===== config.mk =====
export PLATFORM = asap7
export DESIGN_NAME = bin_to_bcd_seq
export DESIGN_NICKNAME = d
export VERILOG_FILES = /design/src/rtl/bin_to_bcd_seq.sv
export SDC_FILE = /design/constraint.sdc
export NUM_CORES = 1
export LEC_CHECK = 0
export ABC_AREA = 0
export BUFFER_PORTS_ARGS = -buffer_cell BUFx2_ASAP7_75t_R
export CORE_ASPECT_RATIO = 2
export CORE_MARGIN = 1.2
export CORE_UTILIZATION = 51
export CORNER = TC
export DETAILED_ROUTE_END_ITERATION = 10
export GPL_TIMING_DRIVEN = 1
export MAX_ROUTING_LAYER = M5
export PLACE_DENSITY = 0.85
export SETUP_SLACK_MARGIN = 30.0
export SYNTH_ARGS = -nofsm -noshare
export SYNTH_HDL_FRONTEND = slang
export SYNTH_SLANG_ARGS = --single-unit

===== constraint.sdc =====
# times in ps, capacitances in fF
create_clock -name clk -period 320 [get_ports clk]
set_clock_uncertainty 10 [all_clocks]
set_input_delay 32 -clock clk [delete_from_list [all_inputs] [get_ports clk]]
set_output_delay 32 -clock clk [all_outputs]
set_load 5 [all_outputs]

===== src/rtl/bin_to_bcd_seq.sv =====
// Sequential binary-to-BCD converter using the shift-and-add-3 (double-dabble)
// method, one bit per clock. Accepts an optionally signed binary value over a
// valid/ready handshake, returns its magnitude as BCD digits with a sign flag,
// a saturating overflow flag and a leading-zero mask.
module bin_to_bcd_seq #(
  parameter int BIN_WIDTH = 16,
  parameter int DIGITS    = 5
) (
  input  logic                  clk,
  input  logic                  rst,
  input  logic                  in_valid,
  output logic                  in_ready,
  input  logic [BIN_WIDTH-1:0]  bin_in,
  input  logic                  signed_en,
  output logic                  out_valid,
  input  logic                  out_ready,
  output logic [DIGITS*4-1:0]   bcd_out,
  output logic                  negative,
  output logic                  overflow,
  output logic [DIGITS-1:0]     blank_mask
);

  localparam int BCD_W = DIGITS * 4;
  localparam int CNT_W = $clog2(BIN_WIDTH + 1);

  typedef enum logic [1:0] {
    IDLE,
    SHIFT,
    DONE
  } state_t;

  state_t               state_q;
  state_t               state_d;
  logic [BIN_WIDTH-1:0] mag_q;
  logic [BCD_W-1:0]     bcd_q;
  logic                 neg_q;
  logic                 ovf_q;
  logic [CNT_W-1:0]     cnt_q;

  logic [BCD_W-1:0]     bcd_adj;
  logic [BIN_WIDTH-1:0] mag_in;
  logic                 neg_in;
  logic                 last_step;
  logic                 zero_above;

  // The counter reaches BIN_WIDTH after the final shift; that SHIFT cycle is
  // spent handing over to DONE, giving a BIN_WIDTH+1 cycle latency.
  assign last_step = (cnt_q == CNT_W'(BIN_WIDTH));

  // Magnitude of the incoming value; the most-negative input negates to
  // itself, which read as unsigned is exactly 2^(BIN_WIDTH-1).
  assign neg_in = signed_en & bin_in[BIN_WIDTH-1];
  assign mag_in = neg_in ? (~bin_in + BIN_WIDTH'(1)) : bin_in;

  // State register.
  // NOTE: sequential state uses non-blocking assignments so every register
  // samples the pre-edge values regardless of block ordering.
  always_ff @(posedge clk) begin
    if (rst) state_q <= IDLE;
    else     state_q <= state_d;
  end

  // Next-state logic.
  // NOTE: every combinational output gets a default first so no path leaves
  // it unassigned, which would otherwise infer a latch.
  always_comb begin
    state_d = state_q;
    case (state_q)
      IDLE:    if (in_valid)  state_d = SHIFT;
      SHIFT:   if (last_step) state_d = DONE;
      DONE:    if (out_ready) state_d = IDLE;
      default: state_d = IDLE;
    endcase
  end

  // Add-3 correction on every digit of 5 or more, ahead of the shift.
  always_comb begin
    bcd_adj = bcd_q;
    for (int k = 0; k < DIGITS; k++) begin
      if (bcd_q[4*k +: 4] >= 4'd5) bcd_adj[4*k +: 4] = bcd_q[4*k +: 4] + 4'd3;
    end
  end

  // Datapath: capture in IDLE, one double-dabble step per SHIFT cycle.
  always_ff @(posedge clk) begin
    if (rst) begin
      mag_q <= '0;
      bcd_q <= '0;
      neg_q <= 1'b0;
      ovf_q <= 1'b0;
      cnt_q <= '0;
    end else begin
      case (state_q)
        IDLE: begin
          if (in_valid) begin
            mag_q <= mag_in;
            neg_q <= neg_in;
            bcd_q <= '0;
            ovf_q <= 1'b0;
            cnt_q <= '0;
          end
        end
        SHIFT: begin
          if (!last_step) begin
            // A set top bit here would be shifted out: the value no longer fits.
            if (bcd_adj[BCD_W-1]) ovf_q <= 1'b1;
            bcd_q <= {bcd_adj[BCD_W-2:0], mag_q[BIN_WIDTH-1]};
            mag_q <= {mag_q[BIN_WIDTH-2:0], 1'b0};
            cnt_q <= cnt_q + CNT_W'(1);
          end
        end
        default: ;
      endcase
    end
  end

  // Handshake and result outputs; results are driven only while in DONE.
  always_comb begin
    in_ready   = (state_q == IDLE);
    out_valid  = (state_q == DONE);
    bcd_out    = '0;
    negative   = 1'b0;
    overflow   = 1'b0;
    blank_mask = '0;
    zero_above = 1'b1;
    if (state_q == DONE) begin
      negative = neg_q;
      overflow = ovf_q;
      if (ovf_q) begin
        for (int k = 0; k < DIGITS; k++) bcd_out[4*k +: 4] = 4'd9;
      end else begin
        bcd_out = bcd_q;
        // Digit 0 is never blanked, so a zero result still shows one digit.
        for (int k = DIGITS - 1; k >= 1; k--) begin
          zero_above    = zero_above & (bcd_q[4*k +: 4] == 4'd0);
          blank_mask[k] = zero_above;
        end
      end
    end
  end

endmodule


==> results of run 1 <==
-- layout by cell type (no fill, tap or decap), types with 3 or more instances in the layout --
cell type,instances
AND2x2,23
AND3x1,14
AND5x2,3
AO21x1,24
AO32x1,12
AOI211x1,4
AOI21x1,19
AOI221x1,5
AOI22x1,3
BUFx2,28
BUFx3,43
BUFx4,5
BUFx6f,10
DFFHQNx1,45
INVx1,21
NAND2x1,16
NAND2x2,5
NOR2x1,22
OA211x2,8
OA21x2,21
OA22x2,5
OAI21x1,5
OAI22x1,7
OR3x1,19
OR4x1,5
OR5x1,3
XNOR2x2,11
XOR2x2,7
-- layout make-up --
cell class	count	area [µm²]
clock buffer	7	0.6998
fill	432	30.60
multi-input combinational	255	28.84
inverter	24	1.123
tie	1	0.04374
timing repair buffer	81	7.450
tap	96	2.799
sequential	45	13.12
-- power breakdown --
part / internal, mW / leakage, nW / switching [mW]
logic: 0.0358 / 41.8 / 0.0405
clock network: 0.0373 / 0.801 / 0.0542
registers: 0.175 / 9.99 / 0.00435
-- per-layer routing --
metal | track usage [%] | share of wire [%] | wire length, µm
M2 | 15.75 | 33 | 329
M3 | 20.09 | 57 | 569
M4 | 1.644 | 7.3 | 73
M5 | 2.714 | 3.0 | 30
M6 | - | 0 | 0
M7 | - | 0 | 0
-- kinds of logic (layout without fill, tap and decap cells) --
group	Yosys count	after routing	share of synthesized area (%)
buffers and inverters	52	112	7.300
AO/OA/AOI/OAI	116	116	30.97
XOR/XNOR	18	18	6.481
AND/OR/NAND/NOR	120	121	25.70
flip-flops	45	45	29.46
other	1	1	0.09820
-- sequential cells by signal (all words and copies together), names as in the netlist --
name and count:
neg_q 1, cnt_q 5, state_q 2, ovf_q 1, bcd_q 20, mag_q 16
-- worst paths after layout --
| kind | end | slack [ps] | depth (start not counted) |
|---|---|---|---|
| min reg2reg | mag_q[7]$_SDFFE_PP0P_ | 49 | 1 |
| min | mag_q[5]$_SDFFE_PP0P_ | 0.7 | 3 |
| max reg2reg | bcd_q[13]$_SDFFE_PP0P_ | 34 | 8 |
| max | blank_mask[1] | -12 | 6 |
-- timing repair --
item,CTS,global route
setup buffers,6,4
pin swaps,5,3
resized for setup,22,30
cloned,1,2
endpoints found under the setup margin,21,31
hold endpoints to repair,1,0
hold buffers,1,0
-- worst reg2reg max path: cells and delay by family, from the launching register on --
family	cells	stage delay [ps]
AND/OR/NAND/NOR	2	38
AO/OA/AOI/OAI	2	67
flip-flops	1	62
buffers and inverters	4	96
==> metrics.cfg, run 1 <==
[clock_network]
cts_tree=done
clk_pin_slew_ps=25
clockBufferDepth=2
clk_latency_ps=58
h-tree-depth=2
numCtsBuffers=5
cts_sinks=45
cts-root-buf=BUFx4

[cells_and_area]
final_cells=509
nNetsFinal=434
diodes=0
layout-drive-gt1-share_pct=44.55
area_growth_pct=21.41
utilization_pct=63.86
fin_area_um2=54.08

[synthesis]
synthCells=352
synth_seq_cells=45
synth_most_common_cell=DFFHQNx1
synth_area_leader_cell=DFFHQNx1
synth_area_leaders=DFFHQNx1 (29%), AOI21x1 (5.0%), AND2x2 (4.9%)
synth-main-ff-cell=DFFHQNx1
syn_area_um2=44.54
async_reset_ff_share_pct=0
ys_seq_area_share_pct=29.46
synth_commonest_cells=DFFHQNx1 (45), BUFx2 (26), AND2x2 (25)
synth_nets=373
avgSynthCellArea_um2=0.1265
yosys_warnings=1
yosysTopAreaCellShare_pct=29.46
yosysUniqueCellTypes=34

[sta]
setup_slack_ps=-11.52
slew_viol_final=0
slew_headroom_pct=72.23
fin_setup_tns_ps=-11.52
tightest_slew_ps=88.87
period_minus_slack_ps=331.5
min_period_over_period_pct=103.6
finalSetupViolCount=1
fmax_ghz=3.016
whs_ps=0.7355
rsz0062_at_grt=true
hold_viol_final=0

[flow_run]
max_cap_viol_count=0

[critical_path]
cp-start-kind=flip-flop
path_cells=INVx2 > AND3x4 > AND5x2 > AND5x2 > AND5x2 > BUFx6f
required_ps=278
cpLargestDelayFamily=simple AND/OR/NAND/NOR gates
r2r-start=state_q[0]$_SDFFE_PP0P_
cp_max_fo=3
crit_start=state_q[1]$_SDFFE_PP0P_
slowest_stage=DFFHQNx1
endpoint_kind=primary output
worst-path-buf-inv=2
cpPeakStageDelay_ps=60
crit_top_cell=AND5x2
cp.arrival_ps=290
worstSetupPathType=flip-flop to primary output

[global_routing]
grt_start_max_net_pins=22
grt_first_pass_wirelength_um=1541
overflow=0
grt_pass1_vias=3280
grtUsageTotal_pct=11.02

[placement]
dp_slack_ps=24.30
placed_cells=488
place_hpwl_um=736
gp_congestion=0.5707
placed_area_um2=50.75
io_buffer_count=48

[detailed_routing]
drc=0
vias_per_cell=7.004
routed_wl_um=1002
wl_per_cell_um=1.969
drtPass1Iterations=4
routed-via-count=3565
dr.first_iter.drc_count=69
ant_nets=0

[power]
finalPower_uw=347.2
power-per-cell-area_mw_per_mm2=6421
ir_worst_vdd_v=0.002269
power_leakage_nw=52.60

[outcome]
status=complete, but fails checks
violations=negative setup slack

[hold_path]
hp-start=bin_in[5]
hold_path_class=primary input to flip-flop

[floorplan]
die-width_um=9.008
die_y_um=15.62
ios=50
dieArea_um2=140.7
rows=48
start_util_pct=52.60
core_um2=84.68

Power figures use the tool's default switching activity.
==> run 2, diff against run 1 <==
PLACE_DENSITY = 0.88   (was 0.85)
SLEW_MARGIN = 15   (was unset)
clock period = 290 ps   (was 320 ps; I/O delays follow)
==> run 2 against run 1 <==
Compared with the run above: the flow still finishes with violations (negative setup slack); die area stayed put; register-to-register slack worse by 20 ps; cell count is 2.9% higher; sequential power is 11% higher; wire length is 3.8% higher; clock power is 23% higher; non-clock buffer count is 12 higher; first-iteration DRC count is 4.3% higher; largest power group unchanged.
==> metrics.cfg, run 2 (synthesis results as in run 1) <==
[detailed_routing]
dr.first_iter.drc_count=72  ; +4.3%
drtPass1Iterations=2  ; -2
wl_m3_um=594  ; +4.4%
route.m4.wl_um=82  ; +12%
ant_nets=0  ; unchanged
wl_per_cell_um=1.985  ; +0.82%
wl_m2_um=332  ; +0.91%
drc=0  ; unchanged
vias_per_cell=6.792  ; -3.0%
routed-via-count=3559  ; -0.17%
routed_wl_um=1040  ; +3.8%

[floorplan]
start_util_pct=52.60  ; unchanged
dieArea_um2=140.7  ; unchanged
die_y_um=15.62  ; unchanged
core_um2=84.68  ; unchanged
ios=50  ; unchanged
die-width_um=9.008  ; unchanged
rows=48  ; unchanged

[critical_path]
rr_worst_depth=8  ; unchanged
slowest_stage=DFFHQNx1
endpoint_kind=primary output
r2r-start=state_q[0]$_SDFFE_PP0P_
required_ps=251  ; -27 ps
cpPeakStageDelay_ps=62  ; +2 ps
path_cells=INVx2 > AND3x4 > AND5x2 > AND5x2 > AND5x2 > BUFx6f
cp-start-kind=flip-flop
timing.rr.end=bcd_q[1]$_SDFFE_PP0P_
cp_max_fo=3  ; unchanged
endpoint=blank_mask[1]
crit_top_cell=AND5x2
worst-r2r-setup-slack_ps=14  ; -20 ps
cp.arrival_ps=295  ; +6 ps
worstSetupPathType=flip-flop to primary output
crit_start=state_q[1]$_SDFFE_PP0P_

[clock_network]
clk_latency_ps=60  ; +2 ps
cts-root-buf=BUFx4
h-tree-depth=2  ; unchanged
numCtsBuffers=5  ; unchanged
cts_tree=done
clockBufferDepth=2  ; unchanged
cts_sinks=45  ; unchanged
clk_pin_slew_ps=29  ; +4 ps

[sta]
setup_slack_ps=-44.16  ; -32.64 ps
slew_viol_final=0  ; unchanged
finalSetupViolCount=16  ; +15
tightest_slew_ps=101.4  ; +12.48 ps
slew_headroom_pct=68.33  ; -3.9 points
rsz0062_at_grt=true
min_period_over_period_pct=115.2
whs_ps=2.332  ; +1.596 ps
fmax_ghz=2.993
period_minus_slack_ps=334.2
hold_viol_final=0  ; unchanged

[power]
power-per-cell-area_mw_per_mm2=7215  ; +12%
power_leakage_nw=55.22  ; +5.0%
ir_worst_vdd_v=0.002130  ; -6.1%
finalPower_uw=405.2  ; +17%

[cells_and_area]
nNetsFinal=448  ; +3.2%
fin_area_um2=56.16  ; +3.9%
area_growth_pct=26.09
largest_reg_flops=20  ; unchanged
diodes=0  ; unchanged
fillers=380  ; -12%
layout_common_cells=BUFx3 (52), DFFHQNx1 (45), BUFx2 (28)
reg.largest.list=bcd_q x20, mag_q x16, cnt_q x5
multi_input_area_um2=29.66  ; +2.8%
regArea_um2=13.12  ; unchanged
final_common_cell=BUFx3
final_cells=524  ; +2.9%
top_register=bcd_q
layout-drive-gt1-share_pct=47.90  ; +3.3 points

[global_routing]
grtUsageTotal_pct=11.19  ; +0.17 points
grt_pass1_vias=3431  ; +4.6%
overflow=0  ; unchanged
grt_first_pass_wirelength_um=1572  ; +2.0%
grt_start_max_net_pins=25  ; +14%

[placement]
place_hpwl_um=716.9  ; -2.6%
io_buffer_count=48  ; unchanged
placed_area_um2=51.34  ; +1.1%
dp_slack_ps=12.62  ; -11.68 ps
gp_congestion=0.5682  ; -0.44%
placed_cells=492  ; +0.82%

[hold_path]
hold_path_class=primary input to flip-flop

[outcome]
status=complete, but fails checks
violations=negative setup slack

[flow_run]
max_cap_viol_count=0  ; unchanged

-- run 2: worst max-delay path: cells and delay by family (launching register included) --
family	cells	cell delay, ps
AND/OR/NAND/NOR	4	133
flip-flops	1	62
buffers and inverters	2	38
-- run 2: through the flow --
step / utilization, % / TNS, ps
5_1_grt: 66.32 / -284.3
4_1_cts: 64.15 / -81.20
3_3_place_gp: 60.62 / 0
6_report: 66.32 / -161.8
2_1_floorplan: - / -0.7452
3_5_place_dp: 60.62 / 0
-- run 2: metal layers --
metal  up-vias  track usage (%)  part of all wire (%)
M1        1407                -                     -
M2        1925            16.20                    32
M3         202            19.90                    57
M4          25            1.793                   7.9
M5           0            3.122                   3.0
M6           0                -                     0
M7           -                -                     0
-- run 2: worst min-delay path by stage --
| stage | slack [ps] | end | cells after the start | startpoint |
|---|---|---|---|---|
| floorplan | 31 | state_q[1]$_SDFFE_PP0P_ | 2 | out_ready |
| global placement | 47 | mag_q[7]$_SDFFE_PP0P_ | 1 | mag_q[7]$_SDFFE_PP0P_ |
| detailed placement | 48 | mag_q[13]$_SDFFE_PP0P_ | 1 | mag_q[13]$_SDFFE_PP0P_ |
| CTS | 1 | mag_q[15]$_SDFFE_PP0P_ | 3 | signed_en |
| global route | -0.5 | mag_q[15]$_SDFFE_PP0P_ | 3 | signed_en |
| finish | 2 | mag_q[15]$_SDFFE_PP0P_ | 3 | signed_en |
-- run 2: what timing repair did --
item	CTS	global route
hold buffers	5	0
setup endpoints to repair	51	49
hold endpoints to repair	4	0
pin swaps	4	15
gates cloned	2	3
setup buffers	8	6
gates resized for setup	37	27
-- run 2: layout make-up --
cell class	instances	share of cell area (%)
multi-input combinational	257	52.80
tap	96	4.984
clock inverter	2	0.2596
inverter	24	2.077
clock buffer	6	1.272
tie	1	0.07788
sequential	45	23.36
timing repair buffer	93	15.16
-- run 2: report_power, final --
group	switching, mW	internal, mW	total (mW)
combinational	0.0484	0.0463	0.0947
sequential	0.00481	0.193	0.198
clock	0.0640	0.0486	0.113
==> run 3, diff against run 2 <==
CELL_PAD_IN_SITES_DETAIL_PLACEMENT = 0   (was unset)
CELL_PAD_IN_SITES_GLOBAL_PLACEMENT = 2   (was unset)
CORE_UTILIZATION = 34   (was 51)
PLACE_DENSITY = 0.89   (was 0.88)
==> run 3 against run 2 <==
Compared with the run above: the run still ends with negative setup slack unresolved; cell count grew 4.2%; critical path type unchanged; sequential cell count unchanged; core utilization is 22 points lower; worst setup slack improved by 7.1 ps; critical endpoint unchanged.
==> metrics.cfg, run 3 (synthesis results as in run 1) <==
[sta]
fmax_ghz=3.057  ; +2.2%
finalSetupViolCount=8  ; -8
setup_slack_ps=-37.07  ; +7.086 ps
fin_setup_tns_ps=-77.09  ; +84.70 ps
slew_viol_final=0  ; unchanged
whs_ps=0.9523  ; -1.380 ps
slew_headroom_pct=75.53  ; +7.2 points
rsz0062_at_grt=true
hold_viol_final=0  ; unchanged
tightest_slew_ps=78.30  ; -23.05 ps
period_minus_slack_ps=327.1  ; -7.086 ps
min_period_over_period_pct=112.8  ; -2.4 points

[detailed_routing]
vias_per_cell=6.419  ; -5.5%
drtPass1Iterations=3  ; +1
wl_per_cell_um=1.886  ; -5.0%
dr.first_iter.drc_count=69  ; -4.2%
drc=0  ; unchanged
routed_wl_um=1030  ; -0.96%
routed-via-count=3505  ; -1.5%
ant_nets=0  ; unchanged

[critical_path]
endpoint_kind=primary output
cpPeakStageDelay_ps=61  ; about the same
worst-path-buf-inv=1  ; -1
required_ps=251  ; about the same
cpLargestDelayFamily=simple AND/OR/NAND/NOR gates
cp-start-kind=flip-flop
cp.arrival_ps=288  ; -7 ps
path_cells=NAND2x1 > NOR2x1 > AND5x2 > AND5x2 > AND5x2 > BUFx6f
slowest_stage=DFFHQNx1
worstSetupPathType=flip-flop to primary output
cp_max_fo=2  ; -1
crit_top_cell=AND5x2

[cells_and_area]
largest_reg_flops=20  ; unchanged
reg.largest.list=bcd_q x20, mag_q x16, cnt_q x5
fillers=678  ; +78%
layout-drive-gt1-share_pct=47.43  ; -0.47 points
final_common_cell=BUFx3
nNetsFinal=448  ; unchanged
diodes=0  ; unchanged
layout_common_cells=BUFx3 (51), DFFHQNx1 (44), BUFx2 (31)
top_register=bcd_q
area_growth_pct=27.50

[clock_network]
cts-root-buf=BUFx4
cts_tree=done
h-tree-depth=2  ; unchanged
clk_pin_slew_ps=27  ; -2 ps
clk_latency_ps=58  ; -2 ps
numCtsBuffers=5  ; unchanged
clockBufferDepth=2  ; unchanged
cts_sinks=45  ; unchanged

[global_routing]
grt_pass1_vias=3380  ; -1.5%
use_m3_pct=15.47  ; -4.4 points
m4_usage_pct=1.012  ; -0.78 points
grtUsagem2_pct=11.92  ; -4.3 points
overflow=0  ; unchanged
grt_start_max_net_pins=20  ; -20%
busiest_layer=M3
grt_first_pass_wirelength_um=1626  ; +3.4%
grtUsageTotal_pct=8.297  ; -2.9 points

[floorplan]
dieArea_um2=195.0  ; +39%
die-width_um=10.49  ; +16%
core_um2=128.2  ; +51%
die_y_um=18.59  ; +19%
rows=59  ; +23%
start_util_pct=34.75  ; -18 points
ios=50  ; unchanged

[placement]
io_buffer_count=48  ; unchanged
gp_congestion=0.6289  ; +11%
place_hpwl_um=769.7  ; +7.4%

[hold_path]
hold_path_class=primary input to flip-flop

[outcome]
status=complete, but fails checks
violations=negative setup slack

[power]
power-per-cell-area_mw_per_mm2=7814  ; +8.3%
ir_worst_vdd_v=0.002487  ; +17%
power_leakage_nw=55.59  ; +0.68%

[flow_run]
max_cap_viol_count=0  ; unchanged

## run 3: final cells by class
type | instances | area [µm²] | area share, %
repair buffers | 94 | 8.413 | 14.81
inverters | 24 | 1.123 | 1.977
clock buffers | 8 | 1.356 | 2.388
multi-input cells | 256 | 29.28 | 51.55
flip-flops and latches | 45 | 13.14 | 23.13
tie cells | 1 | 0.04374 | 0.07702
well taps | 118 | 3.441 | 6.059
## run 3: worst paths after layout
kind | depth (start not counted) | slack, ps | end | from
worst max register to register | 7 | 34 | mag_q[14]$_SDFFE_PP0P_ | state_q[1]$_SDFFE_PP0P_
worst max-delay path | 6 | -37 | blank_mask[1] | bcd_q[15]$_SDFFE_PP0P_
worst min-delay path | 4 | 1 | state_q[1]$_SDFFE_PP0P_ | out_ready
worst min register to register | 1 | 48 | mag_q[13]$_SDFFE_PP0P_ | mag_q[13]$_SDFFE_PP0P_
## run 3: timing repair
action	in CTS	in global routing
setup endpoints to repair	56	52
gates cloned	2	1
hold endpoints to repair	10	0
pin swaps	3	7
setup buffers	6	5
hold buffers	7	0
gates resized for setup	28	27
## run 3: stage by stage
| step | worst slack [ps] | util (%) | instance area (µm²) | instances | power, mW |
|---|---|---|---|---|---|
| after detailed placement | 11.67 | 40.71 | 52.18 | 517 | 0.2859 |
| after global routing | -43.80 | 44.31 | 56.79 | 546 | 0.4540 |
| after floorplan | -0.7452 | - | 45.23 | 352 | 0.2681 |
| after global placement | 13.79 | 40.71 | 52.18 | 517 | 0.2854 |
| final | -37.07 | 44.31 | 56.79 | 546 | 0.4437 |
| after CTS | -38.29 | 43.27 | 55.46 | 540 | 0.4404 |
## run 3: tightest hold or removal path, delay by kind of cell
kind | cells | cell delay (ps)
AND/OR/NAND/NOR | 1 | 18
buffers and inverters | 2 | 30
AO/OA/AOI/OAI | 1 | 8
## run 3: power breakdown
part           internal [mW]  switching (mW)
logic                 0.0433          0.0458
clock network         0.0943          0.0623
registers              0.193         0.00475
total                  0.331           0.113
## run 3: metal layers
metal	vias up	wire length, µm
M1	1406	-
M2	1927	359
M3	155	592
M4	17	54
M5	0	23
M6	0	0
M7	-	0
